--- src/rtl/mem_req_initiator_pkg.sv ---
// mem_req_initiator_pkg
//   Shared definitions for the memory request initiator: bus widths, the
//   watchdog width, the default watchdog limit and the FSM state encoding.
package mem_req_initiator_pkg;

  localparam int ADDR_W          = 16;
  localparam int DATA_W          = 16;
  localparam int WD_W            = 8;   // watchdog width, covers TIMEOUT up to 255
  localparam int DEFAULT_TIMEOUT = 64;

  typedef enum logic [1:0] {
    IDLE  = 2'd0,
    ISSUE = 2'd1,
    RESP  = 2'd2
  } state_t;

endpackage

--- src/rtl/mem_req_initiator_if.sv ---
// mem_req_initiator_if
//   Bundles the pipeline request/response handshake and the memory-system bus.
//   Ports (by group):
//     req_*  : pipeline -> initiator request (valid/ready)
//     rsp_*  : initiator -> pipeline one-cycle response pulse
//     mem_*  : initiator <-> cached memory system (Addr/DataIn/Rd/Wr, DataOut/Done/Stall/CacheHit/err)
//   Modports: master = initiator view, slave = pipeline + memory system view.
//
//   Handshake: a request transfers on a rising clk edge where req_valid and
//   req_ready are both high; while req_valid is high and req_ready is low the
//   requester holds req_wr/req_addr/req_wdata stable. rsp_valid is a
//   one-cycle pulse with no back-pressure; rsp_rdata/rsp_err are valid only
//   with it.
interface mem_req_initiator_if;
  import mem_req_initiator_pkg::*;

  logic              req_valid;
  logic              req_wr;
  logic [ADDR_W-1:0] req_addr;
  logic [DATA_W-1:0] req_wdata;
  logic              req_ready;

  logic              rsp_valid;
  logic [DATA_W-1:0] rsp_rdata;
  logic              rsp_err;

  logic [ADDR_W-1:0] mem_addr;
  logic [DATA_W-1:0] mem_data_in;
  logic              mem_rd;
  logic              mem_wr;
  logic [DATA_W-1:0] mem_data_out;
  logic              mem_done;
  logic              mem_stall;
  logic              mem_cache_hit;
  logic              mem_err;

  modport master (
    input  req_valid, req_wr, req_addr, req_wdata,
    input  mem_data_out, mem_done, mem_stall, mem_cache_hit, mem_err,
    output req_ready, rsp_valid, rsp_rdata, rsp_err,
    output mem_addr, mem_data_in, mem_rd, mem_wr
  );

  modport slave (
    output req_valid, req_wr, req_addr, req_wdata,
    output mem_data_out, mem_done, mem_stall, mem_cache_hit, mem_err,
    input  req_ready, rsp_valid, rsp_rdata, rsp_err,
    input  mem_addr, mem_data_in, mem_rd, mem_wr
  );

endinterface

--- src/rtl/mem_req_initiator_sat_counter.sv ---
// mem_req_initiator_sat_counter
//   W-bit synchronous-reset incrementer that sticks at all-ones.
//   Ports: clk, rst (sync, active-high), en (increment request), count.
module mem_req_initiator_sat_counter #(
  parameter int W = 16
) (
  input  logic         clk,
  input  logic         rst,
  input  logic         en,
  output logic [W-1:0] count
);

  always_ff @(posedge clk) begin
    if (rst) begin
      count <= '0;
    end else if (en && (count != '1)) begin
      count <= count + 1'b1;
    end
  end

endmodule

--- src/rtl/mem_req_initiator.sv ---
// mem_req_initiator
//   Initiator side of the processor-to-memory handshake. Accepts one
//   load/store at a time from the pipeline, drives the memory-system bus
//   until Done (or a watchdog timeout), then returns a one-cycle response.
//   Ports:
//     clk, rst            : clock, synchronous active-high reset
//     bus (master)        : request/response handshake and memory bus
//     hit_count/miss_count: saturating counts of completed cache hits/misses
//     busy                : transaction outstanding on the memory bus
//     dbg_state           : current FSM state
//     dbg_stall           : memory system is stalling an issued request
module mem_req_initiator
  import mem_req_initiator_pkg::*;
#(
  parameter int TIMEOUT = DEFAULT_TIMEOUT,
  parameter int CNT_W   = 16
) (
  input  logic                 clk,
  input  logic                 rst,
  mem_req_initiator_if.master  bus,
  output logic [CNT_W-1:0]     hit_count,
  output logic [CNT_W-1:0]     miss_count,
  output logic                 busy,
  output state_t               dbg_state,
  output logic                 dbg_stall
);

  state_t            state, state_nxt;
  logic [ADDR_W-1:0] addr_q;
  logic [DATA_W-1:0] wdata_q;
  logic              wr_q;
  logic [WD_W-1:0]   wd_q;
  logic              err_sticky_q;
  logic [DATA_W-1:0] rdata_q;
  logic              rerr_q;

  logic accept;
  logic misaligned;
  logic done_seen;
  logic wd_expired;

  // ---------------- next state / outputs ----------------
  always_comb begin
    state_nxt  = state;
    accept     = (state == IDLE) && bus.req_valid;
    misaligned = bus.req_addr[0];
    done_seen  = (state == ISSUE) && bus.mem_done;
    // Done wins over the watchdog when both land in the same cycle.
    wd_expired = (state == ISSUE) && !bus.mem_done && (wd_q == WD_W'(TIMEOUT - 1));

    case (state)
      IDLE:    if (bus.req_valid) state_nxt = misaligned ? RESP : ISSUE;
      ISSUE:   if (done_seen || wd_expired) state_nxt = RESP;
      RESP:    state_nxt = IDLE;
      default: state_nxt = IDLE;
    endcase

    bus.req_ready   = (state == IDLE);
    bus.rsp_valid   = (state == RESP);
    bus.rsp_rdata   = rdata_q;
    bus.rsp_err     = rerr_q;
    bus.mem_addr    = addr_q;
    bus.mem_data_in = wdata_q;
    bus.mem_rd      = (state == ISSUE) && !wr_q;
    bus.mem_wr      = (state == ISSUE) && wr_q;
    busy            = (state == ISSUE);
    dbg_state       = state;
    dbg_stall       = (state == ISSUE) && bus.mem_stall;
  end

  // ---------------- state and request/response registers ----------------
  always_ff @(posedge clk) begin
    if (rst) begin
      state        <= IDLE;
      addr_q       <= '0;
      wdata_q      <= '0;
      wr_q         <= 1'b0;
      wd_q         <= '0;
      err_sticky_q <= 1'b0;
      rdata_q      <= '0;
      rerr_q       <= 1'b0;
    end else begin
      state <= state_nxt;

      if (accept) begin
        if (misaligned) begin
          // Rejected without touching the memory bus; bus registers keep old values.
          rdata_q <= '0;
          rerr_q  <= 1'b1;
        end else begin
          addr_q       <= bus.req_addr;
          wdata_q      <= bus.req_wdata;
          wr_q         <= bus.req_wr;
          wd_q         <= '0;
          err_sticky_q <= 1'b0;
        end
      end

      if (state == ISSUE) begin
        wd_q <= wd_q + 1'b1;
        // An error seen before Done is remembered and reported at completion.
        if (bus.mem_err) err_sticky_q <= 1'b1;
        if (bus.mem_done) begin
          rdata_q <= wr_q ? '0 : bus.mem_data_out;
          rerr_q  <= bus.mem_err | err_sticky_q;
        end else if (wd_expired) begin
          rdata_q <= '0;
          rerr_q  <= 1'b1;
        end
      end
    end
  end

  // ---------------- statistics ----------------
  mem_req_initiator_sat_counter #(.W(CNT_W)) u_hit_cnt (
    .clk   (clk),
    .rst   (rst),
    .en    (done_seen && bus.mem_cache_hit),
    .count (hit_count)
  );

  mem_req_initiator_sat_counter #(.W(CNT_W)) u_miss_cnt (
    .clk   (clk),
    .rst   (rst),
    .en    (done_seen && !bus.mem_cache_hit),
    .count (miss_count)
  );

endmodule

--- src/flat_wrapper.sv ---
// flat-port wrapper written by rule: the top's interface ports become plain ports
module mem_req_initiator_flat import mem_req_initiator_pkg::*;
#(
  parameter int TIMEOUT = DEFAULT_TIMEOUT,
  parameter int CNT_W   = 16
)
  (clk, rst, hit_count, miss_count, busy, dbg_state, dbg_stall, bus_req_valid, bus_req_wr, bus_req_addr, bus_req_wdata, bus_mem_data_out, bus_mem_done, bus_mem_stall, bus_mem_cache_hit, bus_mem_err, bus_req_ready, bus_rsp_valid, bus_rsp_rdata, bus_rsp_err, bus_mem_addr, bus_mem_data_in, bus_mem_rd, bus_mem_wr);
  mem_req_initiator_if bus_i ();
  input  logic clk;
  input  logic rst;
  output logic [CNT_W-1:0] hit_count;
  output logic [CNT_W-1:0] miss_count;
  output logic busy;
  output state_t dbg_state;
  output logic dbg_stall;
  input wire logic [$bits(bus_i.req_valid)-1:0] bus_req_valid;
  input wire logic [$bits(bus_i.req_wr)-1:0] bus_req_wr;
  input wire logic [$bits(bus_i.req_addr)-1:0] bus_req_addr;
  input wire logic [$bits(bus_i.req_wdata)-1:0] bus_req_wdata;
  input wire logic [$bits(bus_i.mem_data_out)-1:0] bus_mem_data_out;
  input wire logic [$bits(bus_i.mem_done)-1:0] bus_mem_done;
  input wire logic [$bits(bus_i.mem_stall)-1:0] bus_mem_stall;
  input wire logic [$bits(bus_i.mem_cache_hit)-1:0] bus_mem_cache_hit;
  input wire logic [$bits(bus_i.mem_err)-1:0] bus_mem_err;
  output wire logic [$bits(bus_i.req_ready)-1:0] bus_req_ready;
  output wire logic [$bits(bus_i.rsp_valid)-1:0] bus_rsp_valid;
  output wire logic [$bits(bus_i.rsp_rdata)-1:0] bus_rsp_rdata;
  output wire logic [$bits(bus_i.rsp_err)-1:0] bus_rsp_err;
  output wire logic [$bits(bus_i.mem_addr)-1:0] bus_mem_addr;
  output wire logic [$bits(bus_i.mem_data_in)-1:0] bus_mem_data_in;
  output wire logic [$bits(bus_i.mem_rd)-1:0] bus_mem_rd;
  output wire logic [$bits(bus_i.mem_wr)-1:0] bus_mem_wr;
  assign bus_i.req_valid = bus_req_valid;
  assign bus_i.req_wr = bus_req_wr;
  assign bus_i.req_addr = bus_req_addr;
  assign bus_i.req_wdata = bus_req_wdata;
  assign bus_i.mem_data_out = bus_mem_data_out;
  assign bus_i.mem_done = bus_mem_done;
  assign bus_i.mem_stall = bus_mem_stall;
  assign bus_i.mem_cache_hit = bus_mem_cache_hit;
  assign bus_i.mem_err = bus_mem_err;
  assign bus_req_ready = bus_i.req_ready;
  assign bus_rsp_valid = bus_i.rsp_valid;
  assign bus_rsp_rdata = bus_i.rsp_rdata;
  assign bus_rsp_err = bus_i.rsp_err;
  assign bus_mem_addr = bus_i.mem_addr;
  assign bus_mem_data_in = bus_i.mem_data_in;
  assign bus_mem_rd = bus_i.mem_rd;
  assign bus_mem_wr = bus_i.mem_wr;
  mem_req_initiator #(.TIMEOUT(TIMEOUT), .CNT_W(CNT_W)) u_core (.clk(clk), .rst(rst), .bus(bus_i), .hit_count(hit_count), .miss_count(miss_count), .busy(busy), .dbg_state(dbg_state), .dbg_stall(dbg_stall));
endmodule
--- config.mk ---
export PLATFORM = asap7
export DESIGN_NAME = mem_req_initiator_flat
export DESIGN_NICKNAME = d
export VERILOG_FILES = /design/src/rtl/mem_req_initiator_pkg.sv /design/src/rtl/mem_req_initiator_if.sv /design/src/rtl/mem_req_initiator_sat_counter.sv /design/src/rtl/mem_req_initiator.sv /design/src/flat_wrapper.sv
export SDC_FILE = /design/constraint.sdc
export NUM_CORES = 1
export LEC_CHECK = 0
export ABC_CLOCK_PERIOD_IN_PS = 475
export BUFFER_PORTS_ARGS = -buffer_cell BUFx4_ASAP7_75t_R
export CORE_MARGIN = 1.5
export CORE_UTILIZATION = 35
export CORNER = BC
export DETAILED_ROUTE_END_ITERATION = 10
export SLEW_MARGIN = 20
export SYNTH_ARGS = -nofsm -noshare
export SYNTH_HDL_FRONTEND = slang
export SYNTH_SLANG_ARGS = --single-unit
--- constraint.sdc ---
# times in ps, capacitances in fF
create_clock -name clk -period 475 [get_ports clk]
set_input_delay 71.25 -clock clk [delete_from_list [all_inputs] [get_ports clk]]
set_output_delay 71.25 -clock clk [all_outputs]
set_load 5 [all_outputs]
--- asap7_excerpts/config.mk ---
# Excerpt of asap7/config.mk
# The design's config.mk overrides what is set with ?=.
export DONT_USE_CELLS          = *x1p*_ASAP7* *xp*_ASAP7*
export DONT_USE_CELLS          += SDF* ICG*
export MIN_ROUTING_LAYER       ?= M2
export MIN_CLK_ROUTING_LAYER   ?= M4
export MAX_ROUTING_LAYER       ?= M7
--- asap7_excerpts/tech.lef ---
# Excerpt of asap7/lef/asap7_tech_1x_201209.lef
LAYER M1
  TYPE ROUTING ;
  DIRECTION VERTICAL ;
  PITCH 0.036 ;
  WIDTH 0.018 ;
END M1
LAYER M2
  TYPE ROUTING ;
  DIRECTION HORIZONTAL ;
  WIDTH 0.018 ;
  PITCH 0.045 0.036 ;
END M2
LAYER M3
  TYPE ROUTING ;
  DIRECTION VERTICAL ;
  PITCH 0.036 ;
  WIDTH 0.018 ;
END M3
LAYER M4
  TYPE ROUTING ;
  DIRECTION HORIZONTAL ;
  PITCH 0.048 ;
  WIDTH 0.024 ;
END M4
LAYER M5
  TYPE ROUTING ;
  DIRECTION VERTICAL ;
  PITCH 0.048 ;
  WIDTH 0.024 ;
END M5
LAYER M6
  TYPE ROUTING ;
  DIRECTION HORIZONTAL ;
  PITCH 0.064 ;
  WIDTH 0.032 ;
END M6
LAYER M7
  TYPE ROUTING ;
  DIRECTION VERTICAL ;
  PITCH 0.064 ;
  WIDTH 0.032 ;
  TYPE ROUTING ;
  DIRECTION VERTICAL ;
END M7
# Excerpt of asap7/lef/asap7sc7p5t_28_R_1x_220121a.lef
SITE asap7sc7p5t
  CLASS CORE ;
  SIZE 0.054 BY 0.270 ;
END asap7sc7p5t
--- asap7_excerpts/setRC.tcl ---
# Excerpt of asap7/setRC.tcl
# Resistance in kohm and capacitance in fF, per um of wire. Final timing uses extracted values instead.
set_layer_rc -layer M2 -resistance 4.62311E-02 -capacitance 1.84542E-01
set_layer_rc -layer M3 -resistance 3.63251E-02 -capacitance 1.53955E-01
set_layer_rc -layer M4 -resistance 2.03083E-02 -capacitance 1.89434E-01
set_layer_rc -layer M5 -resistance 1.93005E-02 -capacitance 1.71593E-01
set_layer_rc -layer M6 -resistance 1.18619E-02 -capacitance 1.76146E-01
set_layer_rc -layer M7 -resistance 1.25311E-02 -capacitance 1.47030E-01
set_wire_rc -signal -resistance 3.23151E-02 -capacitance 1.73323E-01
set_wire_rc -clock -resistance 5.13971E-02 -capacitance 1.44549E-01
--- asap7_excerpts/cells.lib ---
/* An excerpt, not the whole library; the values are those that the flow read. It holds, for a
   selection of cell families, the type with the most total area after synthesis of run 1. It also
   covers part of the worst setup path after synthesis of run 1. Some of that path's arcs have their
   delay table, in full. All files have the units and conditions of the first. Other cells,
   attributes and tables are omitted. */
/* asap7/lib/NLDM/asap7sc7p5t_INVBUF_RVT_FF_nldm_220122.lib.gz */
library (asap7sc7p5t_INVBUF_RVT_FF_nldm_211120) {
  delay_model : table_lookup;
  capacitive_load_unit (1,ff);
  leakage_power_unit : "1pW";
  time_unit : "1ps";
  voltage_unit : "1V";
  input_threshold_pct_fall : 50;
  input_threshold_pct_rise : 50;
  nom_temperature : 0;
  nom_voltage : 0.77;
  output_threshold_pct_fall : 50;
  output_threshold_pct_rise : 50;
  slew_lower_threshold_pct_fall : 10;
  slew_lower_threshold_pct_rise : 10;
  slew_upper_threshold_pct_fall : 90;
  slew_upper_threshold_pct_rise : 90;
  operating_conditions (PVT_0P77V_0C) {
    process : 1;
    temperature : 0;
    voltage : 0.77;
  }
  lu_table_template (delay_template_7x7_x1) {
    variable_1 : input_net_transition;
    variable_2 : total_output_net_capacitance;
  }
  cell (BUFx3_ASAP7_75t_R) {
    area : 0.08748;
    pin (Y) {
      direction : output;
      function : "A";
      max_capacitance : 92.16;
      timing () {
        related_pin : "A";
        timing_sense : positive_unate;
        timing_type : combinational;
        cell_fall (delay_template_7x7_x1) {
          index_1 ("5, 10, 20, 40, 80, 160, 320");
          index_2 ("1.44, 2.88, 5.76, 11.52, 23.04, 46.08, 92.16");
          values ( \
            "12.1753, 13.7857, 16.5021, 21.2998, 30.376, 48.2728, 83.9723", \
            "13.7892, 15.4008, 18.1104, 22.91, 31.9999, 49.9048, 85.5989", \
            "16.8735, 18.4813, 21.196, 26.0084, 35.091, 52.977, 88.6855", \
            "21.4569, 23.1935, 26.0286, 30.9357, 40.0614, 57.9568, 93.6266", \
            "27.9178, 29.7985, 32.795, 37.8172, 47.0131, 64.9496, 100.498", \
            "36.7644, 38.8452, 42.1467, 47.4446, 56.6964, 74.5096, 110.114", \
            "49.6091, 51.953, 55.6697, 61.3955, 71.0156, 88.8578, 124.479" \
          );
        }
      }
    }
    pin (A) {
      direction : input;
      capacitance : 0.693513;
    }
  }
  cell (INVx1_ASAP7_75t_R) {
    area : 0.04374;
    leakage_power () {
      value : 32.6162;
    }
    pin (Y) {
      direction : output;
      function : "!A";
      max_capacitance : 46.08;
    }
    pin (A) {
      direction : input;
      capacitance : 0.683716;
    }
  }
}
/* asap7/lib/NLDM/asap7sc7p5t_OA_RVT_FF_nldm_211120.lib.gz */
library (asap7sc7p5t_OA_RVT_FF_nldm_211120) {
  cell (OA211x2_ASAP7_75t_R) {
    area : 0.11664;
    leakage_power () {
      value : 109.87;
    }
    pin (Y) {
      direction : output;
      function : "(A1 * B * C) + (A2 * B * C)";
      max_capacitance : 92.16;
    }
    pin (A1) {
      direction : input;
      capacitance : 0.541166;
    }
    pin (A2) {
      direction : input;
      capacitance : 0.570419;
    }
    pin (B) {
      direction : input;
      capacitance : 0.437017;
    }
    pin (C) {
      direction : input;
      capacitance : 0.447261;
    }
  }
}
/* asap7/lib/NLDM/asap7sc7p5t_SIMPLE_RVT_FF_nldm_211120.lib.gz */
library (asap7sc7p5t_SIMPLE_RVT_FF_nldm_250407) {
  lu_table_template (delay_template_7x7) {
    variable_1 : input_net_transition;
    variable_2 : total_output_net_capacitance;
  }
  cell (AND3x2_ASAP7_75t_R) {
    area : 0.10206;
    pin (Y) {
      direction : output;
      function : "(A * B * C)";
      max_capacitance : 92.16;
      timing () {
        related_pin : "C";
        timing_sense : positive_unate;
        timing_type : combinational;
        cell_rise (delay_template_7x7) {
          index_1 ("5, 10, 20, 40, 80, 160, 320");
          index_2 ("1.44, 2.88, 5.76, 11.52, 23.04, 46.08, 92.16");
          values ( \
            "20.8595, 23.7911, 28.6501, 37.0738, 52.7043, 83.2407, 144.086", \
            "21.5565, 24.4839, 29.3456, 37.7633, 53.3973, 83.9436, 144.774", \
            "22.8341, 25.763, 30.6164, 39.0352, 54.6688, 85.2211, 146.055", \
            "24.8464, 27.8319, 32.7705, 41.267, 56.9442, 87.4818, 148.321", \
            "27.9655, 31.0326, 36.036, 44.6269, 60.4475, 91.0697, 151.908", \
            "32.5601, 35.8158, 40.9738, 49.7267, 65.5362, 96.2103, 157.218", \
            "38.5549, 42.1204, 47.6565, 56.7682, 72.9357, 103.655, 164.643" \
          );
        }
      }
    }
    pin (A) {
      direction : input;
      capacitance : 0.654126;
    }
    pin (B) {
      direction : input;
      capacitance : 0.612335;
    }
    pin (C) {
      direction : input;
      capacitance : 0.645518;
    }
  }
  cell (OR4x1_ASAP7_75t_R) {
    area : 0.10206;
    pin (Y) {
      direction : output;
      function : "(A) + (B) + (C) + (D)";
      max_capacitance : 46.08;
      timing () {
        related_pin : "C";
        timing_sense : positive_unate;
        timing_type : combinational;
        cell_fall (delay_template_7x7) {
          index_1 ("5, 10, 20, 40, 80, 160, 320");
          index_2 ("0.72, 1.44, 2.88, 5.76, 11.52, 23.04, 46.08");
          values ( \
            "25.011, 27.8934, 32.5978, 40.5182, 54.6336, 81.568, 134.871", \
            "25.9044, 28.7735, 33.4832, 41.4054, 55.5268, 82.4623, 135.765", \
            "27.6714, 30.5369, 35.2469, 43.1719, 57.2928, 84.2386, 137.544", \
            "30.6466, 33.6204, 38.3894, 46.3987, 60.5524, 87.5018, 140.802", \
            "35.292, 38.3431, 43.2666, 51.441, 65.8672, 92.9728, 146.29", \
            "43.4682, 46.7068, 51.8352, 60.2463, 74.8031, 102.075, 155.58", \
            "58.0273, 61.5575, 67.1063, 75.9418, 90.8791, 118.162, 171.656" \
          );
        }
      }
    }
    pin (A) {
      direction : input;
      capacitance : 0.65693;
    }
    pin (B) {
      direction : input;
      capacitance : 0.613645;
    }
    pin (C) {
      direction : input;
      capacitance : 0.612334;
    }
    pin (D) {
      direction : input;
      capacitance : 0.630443;
    }
  }
}
/* asap7/lib/NLDM/asap7sc7p5t_SEQ_RVT_FF_nldm_220123.lib */
library (asap7sc7p5t_SEQ_RVT_FF_nldm_220123) {
  cell (DFFHQNx1_ASAP7_75t_R) {
    area : 0.2916;
    leakage_power () {
      value : 150.698;
    }
    pin (QN) {
      direction : output;
      function : "IQN";
      max_capacitance : 46.08;
    }
    pin (CLK) {
      direction : input;
      capacitance : 0.52201;
    }
    pin (D) {
      direction : input;
      capacitance : 0.62135;
    }
    ff (IQN,IQNN) {
      clocked_on : "CLK";
      next_state : "!D";
    }
  }
}
---- The excerpt's cells in the synthesized netlist of run 1 ----
cells by type
  cell                           count  area (um^2)
  DFFHQNx1                       92     26.827
  OA211x2                        47     5.482
  INVx1                          96     4.199
  OR4x1                          18     1.837
  BUFx3                          2      0.175
  AND3x2                         1      0.102
  types not in the excerpt (21)  239    22.614
  all cells                      495    61.236

---- Cell delays on the worst setup path before layout of run 1 ----
Ideal clock, no wire load.
launch
  path type ............................... flip-flop to flip-flop
  launch clock arrival .................... 0.0 ps
arcs
  cell      timing arc  edges         input transition (ps)  output load (fF)  cell delay (ps)  arrival at the output (ps)
  DFFHQNx1  CLK to QN   rise to fall  0.0                    4.64              45.4             45.4
  OR4x1     C to Y      fall to fall  33.0                   2.28              35.3             80.7
  OR5x1     E to Y      fall to fall  18.1                   0.69              33.4             114.2
  BUFx3     A to Y      fall to fall  11.4                   5.03              17.8             132.0
  OR5x1     C to Y      fall to fall  11.7                   3.85              42.2             174.2
  OAI21x1   A2 to Y     fall to rise  27.3                   0.65              11.3             185.5
  AND3x2    C to Y      rise to rise  16.0                   0.62              20.7             206.2
at the end point
  arrival time ............................ 206.2 ps
  required time ........................... 459.8 ps
  path slack .............................. 253.6 ps

==> flow_summary_export.csv, run 1 <==
group,metric,value,unit
synthesis,synth_compound_area_share,17.8,%
floorplanning,start_util,35.9,%
finish,design_area,78.9,um^2
cts,cts_buffer_depth,2,
pwr,swShare,28.2,%
timing,fmax,3470,MHz
worst_hold_path,hold_end,"u_core.err_sticky_q",
timing,fin_skew,3.23,ps
synthesis,syn_area,61.2,um^2
critical_path,r2r-end,"u_core.wd_q[7]",
critical_path,crit_required,404,ps
cts,postCtsHoldBufs,0,
timing,period_share,60.8,%
synthesis,synth_nets,551,
pwr,leakage,52.1,nW
cts,clock_latency,50,ps
critical_path,path_max_fanout,10,
timing,post-route-min-period,289,ps
synthesis,syn_area_per_cell,0.124,um^2
cts,numCtsBuffers,9,
finish,final_cell_mix,"BUFx4, INVx1, DFFHQNx1, OA211x2, OR2x2",
critical_path,startpoint,"u_core.dbg_state[0]",
finish,nNetsFinal,680,
synthesis,synth_simple_gate_area_share,26.1,%
floorplanning,die_area,263,um^2
synthesis,synth_xor_area_share,1.83,%
finish,fill_cells,869,
cts,postCtsResizedCells,0,
detailed_routing,via_per_inst,6.23,
critical_path,crit_chain,"INVx3 > NAND2x1 > INVx2 > BUFx4",
detailed_routing,num_vias,4515,
placement,gp_congestion,0.540,
synthesis,yosysWarnings,1,
detailed_routing,routed_wl,1420,um
floorplanning,num_io_pins,145,
global_routing,grt_start_max_net_pins,82,
pwr,clock_power_share,30.8,%
synthesis,seq_area_frac_synth,43.8,%
pwr,switching_power,0.166,mW
floorplanning,dieHeight,16.2,um
detailed_routing,drtIter0Drc,151,
synthesis,synth_ff_type,"DFFHQNx1",
floorplanning,row_count,48,
cts,clk_pin_slew,22,ps
critical_path,criticalPathCategory,"reg -> out",
critical_path,rrSetupSlack,207,ps
critical_path,r2r_start,"u_core.dbg_state[0]",
global_routing,grt_pass1_vias,4345,
placement,port_buffers,143,
run_status,outcome,"completed",
floorplanning,coreArea,171,um^2
critical_path,crit_path_end_kind,"primary output",
synthesis,synth_comb_area_leader,"simple AND/OR/NAND/NOR gates",
timing,rsz0062_at_grt,"false",
synthesis,synth_adder_area_share,0,%
cts,htree_levels,3,
timing,finalMaxSlewViolations,0,
detailed_routing,drtPass1Iterations,4,
critical_path,cp.arrival,217,ps
synthesis,ys_types,27,
critical_path,crit_slowest_cell,"DFFHQNx1",
synthesis,syn_inst,495,
timing,tightest_slew,196,ps
pwr,power_frac_comb,16.8,%
critical_path,start_kind,"register",
cts,cts_num_sinks,92,
global_routing,grt_pass1_wl,2220,um
critical_path,cp_slowest_stage_delay,67,ps
global_routing,grt_usage,6.58,%
finish,layout_commonest_cell,"BUFx4",
cts,cts_root_buf,"BUFx4",
synthesis,ys_seq_elements,92,
finish,syn_to_final_growth,28.8,%
finish,fin_util,46.2,%
cts,cts_setup_buffers,0,
timing,hold_viol,0,
cts,cts_tree,"built",
detailed_routing,avgRoutedWirePerCell,1.95,um
worst_hold_path,hp-start,"bus_mem_err",
pwr,p_int,0.423,mW
placement,hpwl,1070,um
global_routing,overflow,0,
floorplanning,die_w,16.2,um
worst_hold_path,holdCritPathClass,"in -> reg",
finish,layout-drive-gt1-share,48.3,%
critical_path,r2r.worst_path.cells,5,
synthesis,synthArstFlopShare,0,%
pwr,max-vdd-ir-drop,1.64,mV
detailed_routing,detail-route-antenna-nets,0,
timing,tns,0,ps
flow_run,cap_violations,0,
placement,dpl-instance-area,76.6,um^2
pwr,powerDensity,7460,mW/mm^2
worst_hold_path,hold_depth,3,
pwr,seqPwrFrac,52.4,%
timing,final-setup-viol-count,0,
timing,slew_headroom,38.6,%
detailed_routing,drc,0,
finish,antenna-diode-count,0,
cell type report:
cell class	count	area, um^2	area share [%]
Multi-Input combinational cell	277	28.0	35.5
Sequential cell	92	26.8	34.0
Timing Repair Buffer	144	14.9	18.9
Inverter	99	4.40	5.58
Tap cell	96	2.80	3.55
Clock buffer	10	1.15	1.46
Clock inverter	6	0.758	0.961
Tie cell	1	0.0437	0.0555
power groups by stage:
stage | registers [mW] | logic [mW] | clock network [mW]
2_1_floorplan | 0.319 | 0.0615 | 0
3_3_place_gp | 0.320 | 0.0981 | 0
3_5_place_dp | 0.320 | 0.0985 | 0
4_1_cts | 0.309 | 0.0989 | 0.185
5_1_grt | 0.309 | 0.103 | 0.193
6_report | 0.309 | 0.0987 | 0.181
critical path: cells and delay by family (launching register included):
family	cells	cell delay, ps
DFF	1	67
buffers and inverters	3	64
and+or+nand+nor	1	35
worst max-delay path by stage:
stage	to	slack, ps	depth (start not counted)
finish	busy	186	4
global route	busy	176	4
CTS	busy	185	4
detailed placement	u_core.wd_q[7]	190	6
global placement	u_core.wd_q[7]	192	6
floorplan	u_core.u_hit_cnt.count[11]	254	6
routing by layer:
layer / vias up / wire length, um / global-route usage (%)
M2: 2301 / 564 / 14.1
M1: 1869 / - / -
M7: - / 0 / 0
M6: 0 / 0 / 0
M5: 0 / 79 / 2.77
M4: 84 / 174 / 4.17
M3: 261 / 597 / 11.5
cells by family after synthesis:
logic type / after synthesis
simple gates: 173
buf+inv: 125
compound gates: 97
flops: 92
xor+xnor: 7
other cells: 1
per-stage QoR:
step / std cells / hold slack [ps] / power (mW) / worst slack [ps]
detailed placement: 708 / 40.6 / 0.419 / 190
floorplan: 495 / 37.5 / 0.380 / 254
CTS: 724 / 36.7 / 0.592 / 185
global route: 725 / 35.7 / 0.605 / 176
global placement: 708 / 38.9 / 0.419 / 192
finish: 725 / 39.2 / 0.589 / 186
flip-flops by register name, summed over array words and instances (netlist names):
register,cells
u_core.bus.mem_addr,15
u_core.bus.mem_data_in,16
u_core.bus.rsp_err,1
u_core.bus.rsp_rdata,16
u_core.dbg_state,2
u_core.err_sticky_q,1
u_core.u_hit_cnt.count,16
u_core.u_miss_cnt.count,16
u_core.wd_q,8
u_core.wr_q,1
cell usage after synthesis, types with 7 or more instances:
| cell | count | share of area (%) |
|---|---|---|
| NAND2x1 | 14 | 2.0 |
| XNOR2x2 | 7 | 1.8 |
| NOR2x1 | 27 | 3.9 |
| DFFHQNx1 | 92 | 44 |
| AOI21x1 | 8 | 1.5 |
| OR3x1 | 18 | 2.6 |
| OA21x2 | 21 | 3.5 |
| OR5x1 | 7 | 1.3 |
| AND3x1 | 16 | 2.3 |
| AO21x1 | 7 | 1.0 |
| OAI21x1 | 12 | 2.3 |
| OR4x1 | 18 | 3.0 |
| INVx1 | 96 | 6.9 |
| OR2x2 | 38 | 5.4 |
| BUFx2 | 23 | 2.7 |
| OA211x2 | 47 | 9.0 |
| AND2x2 | 26 | 3.7 |
Power figures use the tool's default switching activity.
==> run 2, diff against run 1 <==
--- a/config.mk
+++ b/config.mk
@@ -5,7 +5,7 @@
 export SDC_FILE = /design/constraint.sdc
 export NUM_CORES = 1
 export LEC_CHECK = 0
-export ABC_CLOCK_PERIOD_IN_PS = 475
+export ABC_CLOCK_PERIOD_IN_PS = 280
 export BUFFER_PORTS_ARGS = -buffer_cell BUFx4_ASAP7_75t_R
 export CORE_MARGIN = 1.5
 export CORE_UTILIZATION = 35
==> constraint.sdc (replaced) <==
# times in ps, capacitances in fF
create_clock -name clk -period 280 [get_ports clk]
set_input_delay 42 -clock clk [delete_from_list [all_inputs] [get_ports clk]]
set_output_delay 42 -clock clk [all_outputs]
set_load 5 [all_outputs]
==> run 2 against run 1 <==
Critical path type unchanged. Sequential power up 69%. Final cell count increased by 0.28%. Sequential share of layout area hardly changed. Utilization is 0.051 points lower. Die area unchanged. Setup slack lost 140 ps. First-iteration DRC count shrank 35%. Worst hold slack worse by 27 ps. Sequential cell count unchanged. Total power is 69% higher. Clock power up 67%. Routed wire length rose by 0.28%.
==> flow_summary_export.csv, run 2 (same netlist as run 1, synthesis figures left out) <==
group,metric,value,unit
run_status,outcome,"completed",
critical_path,crit_required,238,ps
finish,register_area,26.8,um^2
detailed_routing,drtPass1Iterations,4,
floorplanning,row_count,48,
detailed_routing,wl_m2,573,um
finish,design_area,78.8,um^2
finish,syn_to_final_growth,28.7,%
cts,cts_buffer_depth,2,
placement,hpwl,1080,um
floorplanning,die_area,263,um^2
critical_path,r2r-end,"u_core.u_hit_cnt.count[11]",
timing,hold_viol,0,
critical_path,start_kind,"register",
timing,fmax,4240,MHz
flow_run,cap_violations,0,
detailed_routing,num_vias,4601,
timing,rsz0062_at_grt,"false",
finish,nNetsFinal,684,
placement,port_buffers,143,
worst_hold_path,hold_end,"u_core.err_sticky_q",
cts,htree_levels,3,
timing,tns,0,ps
cts,clk_pin_slew,20,ps
critical_path,rrSetupSlack,48,ps
global_routing,busiest_layer,"M2",
placement,dpl.cell_count,713,
worst_hold_path,hold_depth,3,
global_routing,use_m4,3.87,%
timing,finalMaxSlewViolations,0,
floorplanning,coreArea,171,um^2
detailed_routing,drc,0,
pwr,max-vdd-ir-drop,4.25,mV
timing,post-route-min-period,236,ps
finish,fin_util,46.1,%
critical_path,r2r.worst_path.cells,5,
finish,final_cell_mix,"BUFx4, INVx1, DFFHQNx1, OA211x2, OR2x2",
global_routing,overflow,0,
placement,gp_congestion,0.533,
cts,cts_num_sinks,92,
timing,final-setup-viol-count,0,
cts,numCtsBuffers,9,
cts,clock_latency,49,ps
pwr,powerDensity,12600,mW/mm^2
global_routing,grt_start_max_net_pins,42,
worst_hold_path,holdCritPathClass,"in -> reg",
worst_hold_path,hp-start,"bus_mem_err",
floorplanning,dieHeight,16.2,um
critical_path,r2r_start,"u_core.u_hit_cnt.count[0]",
pwr,leakage,52.3,nW
timing,setup_ws,44.1,ps
finish,fin_cells,727,
cts,cts_root_buf,"BUFx4",
finish,layout-drive-gt1-share,48.5,%
cts,cts_setup_buffers,0,
finish,antenna-diode-count,0,
global_routing,grtUsagem2,13.7,%
timing,slew_headroom,74.1,%
pwr,p_total,0.993,mW
critical_path,path_max_fanout,9,
finish,layout_commonest_cell,"BUFx4",
floorplanning,num_io_pins,145,
timing,fin_skew,3.86,ps
detailed_routing,m4_wirelength,156,um
detailed_routing,avgRoutedWirePerCell,1.95,um
placement,dpl-instance-area,77.1,um^2
global_routing,grt_usage,6.42,%
global_routing,grt_pass1_vias,4286,
timing,holdWs,12.0,ps
finish,multi_input_area,28.0,um^2
detailed_routing,m3_length,611,um
critical_path,crit_path_end_kind,"primary output",
floorplanning,start_util,35.9,%
global_routing,grt_pass1_wl,2170,um
finish,fill_cells,866,
cts,postCtsHoldBufs,0,
timing,tightest_slew,82.9,ps
floorplanning,die_w,16.2,um
cts,cts_tree,"built",
detailed_routing,via_per_inst,6.33,
timing,period_share,84.2,%
placement,post-place-ws,44.1,ps
critical_path,criticalPathCategory,"reg -> out",
global_routing,m3_usage,11.5,%
detailed_routing,routed_wl,1420,um
critical_path,cp.arrival,194,ps
detailed_routing,detail-route-antenna-nets,0,
cts,postCtsResizedCells,0,
detailed_routing,drtIter0Drc,98,
run 2: cell types whose count changed in the layout (fill, tap and decap cells not counted), sizes merged:
cell / delta
CKINVDC: -1
INV: -4
BUF: +7
run 2: worst max-delay path by stage:
stage,startpoint,to,slack (ps),cells after the start
2_1_floorplan,u_core.u_hit_cnt.count[2],u_core.u_hit_cnt.count[11],59,6
3_3_place_gp,u_core.u_hit_cnt.count[0],u_core.u_hit_cnt.count[11],47,5
3_5_place_dp,u_core.u_hit_cnt.count[0],u_core.u_hit_cnt.count[11],44,5
4_1_cts,u_core.dbg_state[1],busy,43,3
5_1_grt,u_core.dbg_state[1],busy,36,3
6_report,u_core.dbg_state[1],busy,44,3
run 2: layout make-up:
class | instances | share of cell area [%]
clock buffers | 13 | 2.00
well taps | 96 | 3.55
tie cells | 1 | 0.0555
multi-input cells | 277 | 35.5
inverters | 99 | 5.59
clock inverters | 1 | 0.0925
repair buffers | 148 | 19.2
flip-flops and latches | 92 | 34.0
run 2: per-layer routing:
metal | vias to the layer above | part of all wire, %
M1 | 1875 | -
M6 | 0 | 0
M2 | 2402 | 40
M7 | - | 0
M5 | 0 | 5.7
M4 | 83 | 11
M3 | 241 | 43
run 2: power by group:
part / switching, mW / internal, mW
registers: 0.00759 / 0.515
clock network: 0.163 / 0.140
logic: 0.0831 / 0.0840
run 2: worst max-delay path, cell delays in order, from the launching register on:
cell,delay [ps]
DFFHQNx1,57
NAND2x1,41
INVx2,19
BUFx4,28
==> run 3, diff against run 2 <==
--- a/config.mk
+++ b/config.mk
@@ -5,7 +5,8 @@
 export SDC_FILE = /design/constraint.sdc
 export NUM_CORES = 1
 export LEC_CHECK = 0
-export ABC_CLOCK_PERIOD_IN_PS = 280
+export ABC_AREA = 1
+export ABC_CLOCK_PERIOD_IN_PS = 200
 export BUFFER_PORTS_ARGS = -buffer_cell BUFx4_ASAP7_75t_R
 export CORE_MARGIN = 1.5
 export CORE_UTILIZATION = 35
==> constraint.sdc (replaced) <==
# times in ps, capacitances in fF
create_clock -name clk -period 200 [get_ports clk]
set_input_delay 30 -clock clk [delete_from_list [all_inputs] [get_ports clk]]
set_output_delay 30 -clock clk [all_outputs]
set_load 5 [all_outputs]
==> run 3 against run 2 <==
Global-route usage increased by 0.16 points. Utilization is 1.9 points higher. Final area rose by 18%. Sequential share of layout area down 5.2 points. Synthesized cell count grew 18%. Die area is 11% higher. Critical endpoint is now bus_mem_rd. Largest cell class unchanged.
==> flow_summary_export.csv, run 3 <==
group,metric,value,unit
critical_path,r2r_start,"u_core.dbg_state[0]",
synthesis,synth_ff_type,"DFFHQNx1",
global_routing,grtUsagem2,15.2,%
floorplanning,die_w,17.1,um
pwr,power_frac_comb,18.0,%
timing,tightest_slew,83.2,ps
pwr,powerDensity,17700,mW/mm^2
timing,fin_skew,3.36,ps
placement,gp_congestion,0.525,
global_routing,grt_pass1_wl,2570,um
pwr,switching_power,0.422,mW
finish,final_cell_mix,"BUFx4, INVx1, DFFHQNx1, NAND2x1, OA21x2",
finish,fin_util,48.0,%
cts,cts_root_buf,"BUFx4",
finish,multi_input_area,35.9,um^2
pwr,p_int,1.22,mW
pwr,leakage,62.2,nW
timing,final-setup-viol-count,0,
synthesis,synthTopCellsByArea,"DFFHQNx1, NAND2x1, OA21x2",
critical_path,crit_path_end_kind,"primary output",
global_routing,grt_start_max_net_pins,44,
finish,nNetsFinal,817,
detailed_routing,drtIter0Drc,87,
synthesis,ys_seq_elements,92,
worst_hold_path,hold_depth,2,
synthesis,yosysMostFrequentCell,"INVx1",
pwr,p_total,1.65,mW
placement,dpl-instance-area,87.6,um^2
floorplanning,row_count,51,
synthesis,synthArstFlopShare,0,%
run_status,outcome,"completed",
finish,layout_commonest_cell,"BUFx4",
synthesis,ys_types,28,
timing,slew_headroom,74.0,%
timing,fmax,5060,MHz
global_routing,grt_usage,6.58,%
pwr,max-vdd-ir-drop,5.11,mV
finish,layout-drive-gt1-share,41.4,%
floorplanning,num_io_pins,145,
critical_path,r2r-end,"u_core.bus.mem_data_in[1]",
placement,port_buffers,143,
synthesis,syn_inst,584,
synthesis,seq_area_frac_synth,38.4,%
global_routing,overflow,0,
detailed_routing,detail-route-antenna-nets,0,
global_routing,m3_usage,12.1,%
cts,clock_latency,49,ps
critical_path,r2r.worst_path.cells,7,
synthesis,syn_area,69.9,um^2
placement,hpwl,1210,um
worst_hold_path,hold_end,"u_core.wr_q",
global_routing,use_m4,2.68,%
floorplanning,coreArea,194,um^2
floorplanning,dieHeight,17.1,um
synthesis,synth_nets,640,
detailed_routing,drc,0,
synthesis,syn_area_per_cell,0.120,um^2
worst_hold_path,holdCritPathClass,"in -> reg",
worst_hold_path,hp-start,"bus_req_wr",
critical_path,rrSetupSlack,5,ps
cts,clk_pin_slew,23,ps
global_routing,busiest_layer,"M2",
critical_path,start_kind,"register",
critical_path,cp.arrival,168,ps
pwr,clock_power_share,37.7,%
synthesis,yosysWarnings,1,
finish,antenna-diode-count,0,
cts,cts_buffer_depth,2,
cts,cts_num_sinks,92,
synthesis,synth_top_cell_by_area,"DFFHQNx1",
pwr,seqPwrFrac,44.4,%
global_routing,grt_pass1_vias,5076,
floorplanning,die_area,293,um^2
finish,syn_to_final_growth,33.4,%
cts,numCtsBuffers,9,
detailed_routing,via_per_inst,6.13,
finish,register_area,26.9,um^2
timing,hold_viol,0,
floorplanning,start_util,36.0,%
synthesis,synth_top_area_share,38.4,%
detailed_routing,drtPass1Iterations,2,
detailed_routing,avgRoutedWirePerCell,1.84,um
finish,design_area,93.2,um^2
timing,period_share,98.9,%
cts,cts_tree,"built",
detailed_routing,routed_wl,1600,um
critical_path,path_max_fanout,4,
timing,post-route-min-period,198,ps
finish,fill_cells,999,
timing,holdWs,4.75,ps
detailed_routing,num_vias,5320,
pwr,swShare,25.7,%
critical_path,criticalPathCategory,"reg -> out",
timing,rsz0062_at_grt,"true",
flow_run,cap_violations,0,
critical_path,crit_required,170,ps
synthesis,ys_top_cells_by_count,"INVx1, DFFHQNx1, NAND2x1",
timing,finalMaxSlewViolations,0,
cts,htree_levels,3,
==> run 3: cell types whose count changed in the layout (fill, tap and decap cells not counted), moves of 17 or more <==
cell | previous run | this run
AOI21x1 | 8 | 47
OR3x1 | 18 | 0
NAND2x1 | 14 | 76
AO21x1 | 7 | 39
NOR2x1 | 27 | 61
OR2x2 | 38 | 0
OA211x2 | 47 | 3
OA21x2 | 21 | 64
OR4x1 | 18 | 1
BUFx3 | 4 | 21
==> run 3: final cells by class <==
| type | instances | share of cell area [%] |
|---|---|---|
| flip-flops and latches | 92 | 28.8 |
| clock inverters | 3 | 0.328 |
| repair buffers | 194 | 21.3 |
| multi-input cells | 358 | 38.5 |
| tie cells | 1 | 0.0469 |
| inverters | 105 | 5.16 |
| clock buffers | 13 | 2.64 |
| well taps | 102 | 3.19 |
==> run 3: repair_timing <==
| action | CTS | global route |
|---|---|---|
| pin swaps | 1 | 1 |
| setup buffers | 6 | 3 |
| gates resized for setup | 12 | 13 |
| endpoints found under the setup margin | 4 | 51 |
| hold buffers | 17 | 0 |
| gates cloned | 1 | 0 |
| endpoints found under the hold margin | 17 | 0 |
==> run 3: worst max path at each step <==
stage | startpoint | end | depth (start not counted)
after global routing | u_core.dbg_state[1] | dbg_stall | 4
final | u_core.dbg_state[1] | bus_mem_rd | 4
after CTS | u_core.dbg_state[0] | busy | 4
after floorplan | u_core.dbg_state[0] | u_core.u_miss_cnt.count[11] | 7
after detailed placement | u_core.u_hit_cnt.count[0] | u_core.u_hit_cnt.count[12] | 8
after global placement | u_core.dbg_state[1] | u_core.wd_q[1] | 5
==> run 3: cell families after synthesis <==
kind of cell	Yosys count	share of synthesized area [%]
compound gates	168	25.1
xor+xnor	3	0.689
buf+inv	133	10.3
flops	92	38.4
other cells	1	0.0626
simple gates	187	25.4
==> run 3: power by group through the flow <==
stage	combinational [mW]	sequential (mW)	clock, mW
global route	0.307	0.732	0.649
CTS	0.293	0.730	0.630
global placement	0.274	0.759	0
finish	0.296	0.730	0.620
detailed placement	0.276	0.759	0
floorplan	0.177	0.758	0
==> run 3: critical path, stage by stage (launching register included) <==
cell and delay [ps]:
DFFHQNx2 52, BUFx3 18, BUFx6f 13, AND3x1 19, BUFx6f 15
==> run 3: per-stage QoR <==
step                      setup WS [ps]  TNS (ps)  cells
after global routing              -4.33     -10.9    868
after floorplan                    4.73         0    584
after CTS                         -3.48     -3.48    865
final                              2.22         0    868
after detailed placement           6.47         0    826
after global placement             8.42         0    826
==> run 3: per-layer routing <==
| metal | wire length [um] | vias to the layer above |
|---|---|---|
| M5 | 63 | 0 |
| M3 | 721 | 243 |
| M6 | 0 | 0 |
| M1 | - | 2175 |
| M7 | 0 | - |
| M2 | 685 | 2820 |
| M4 | 130 | 82 |
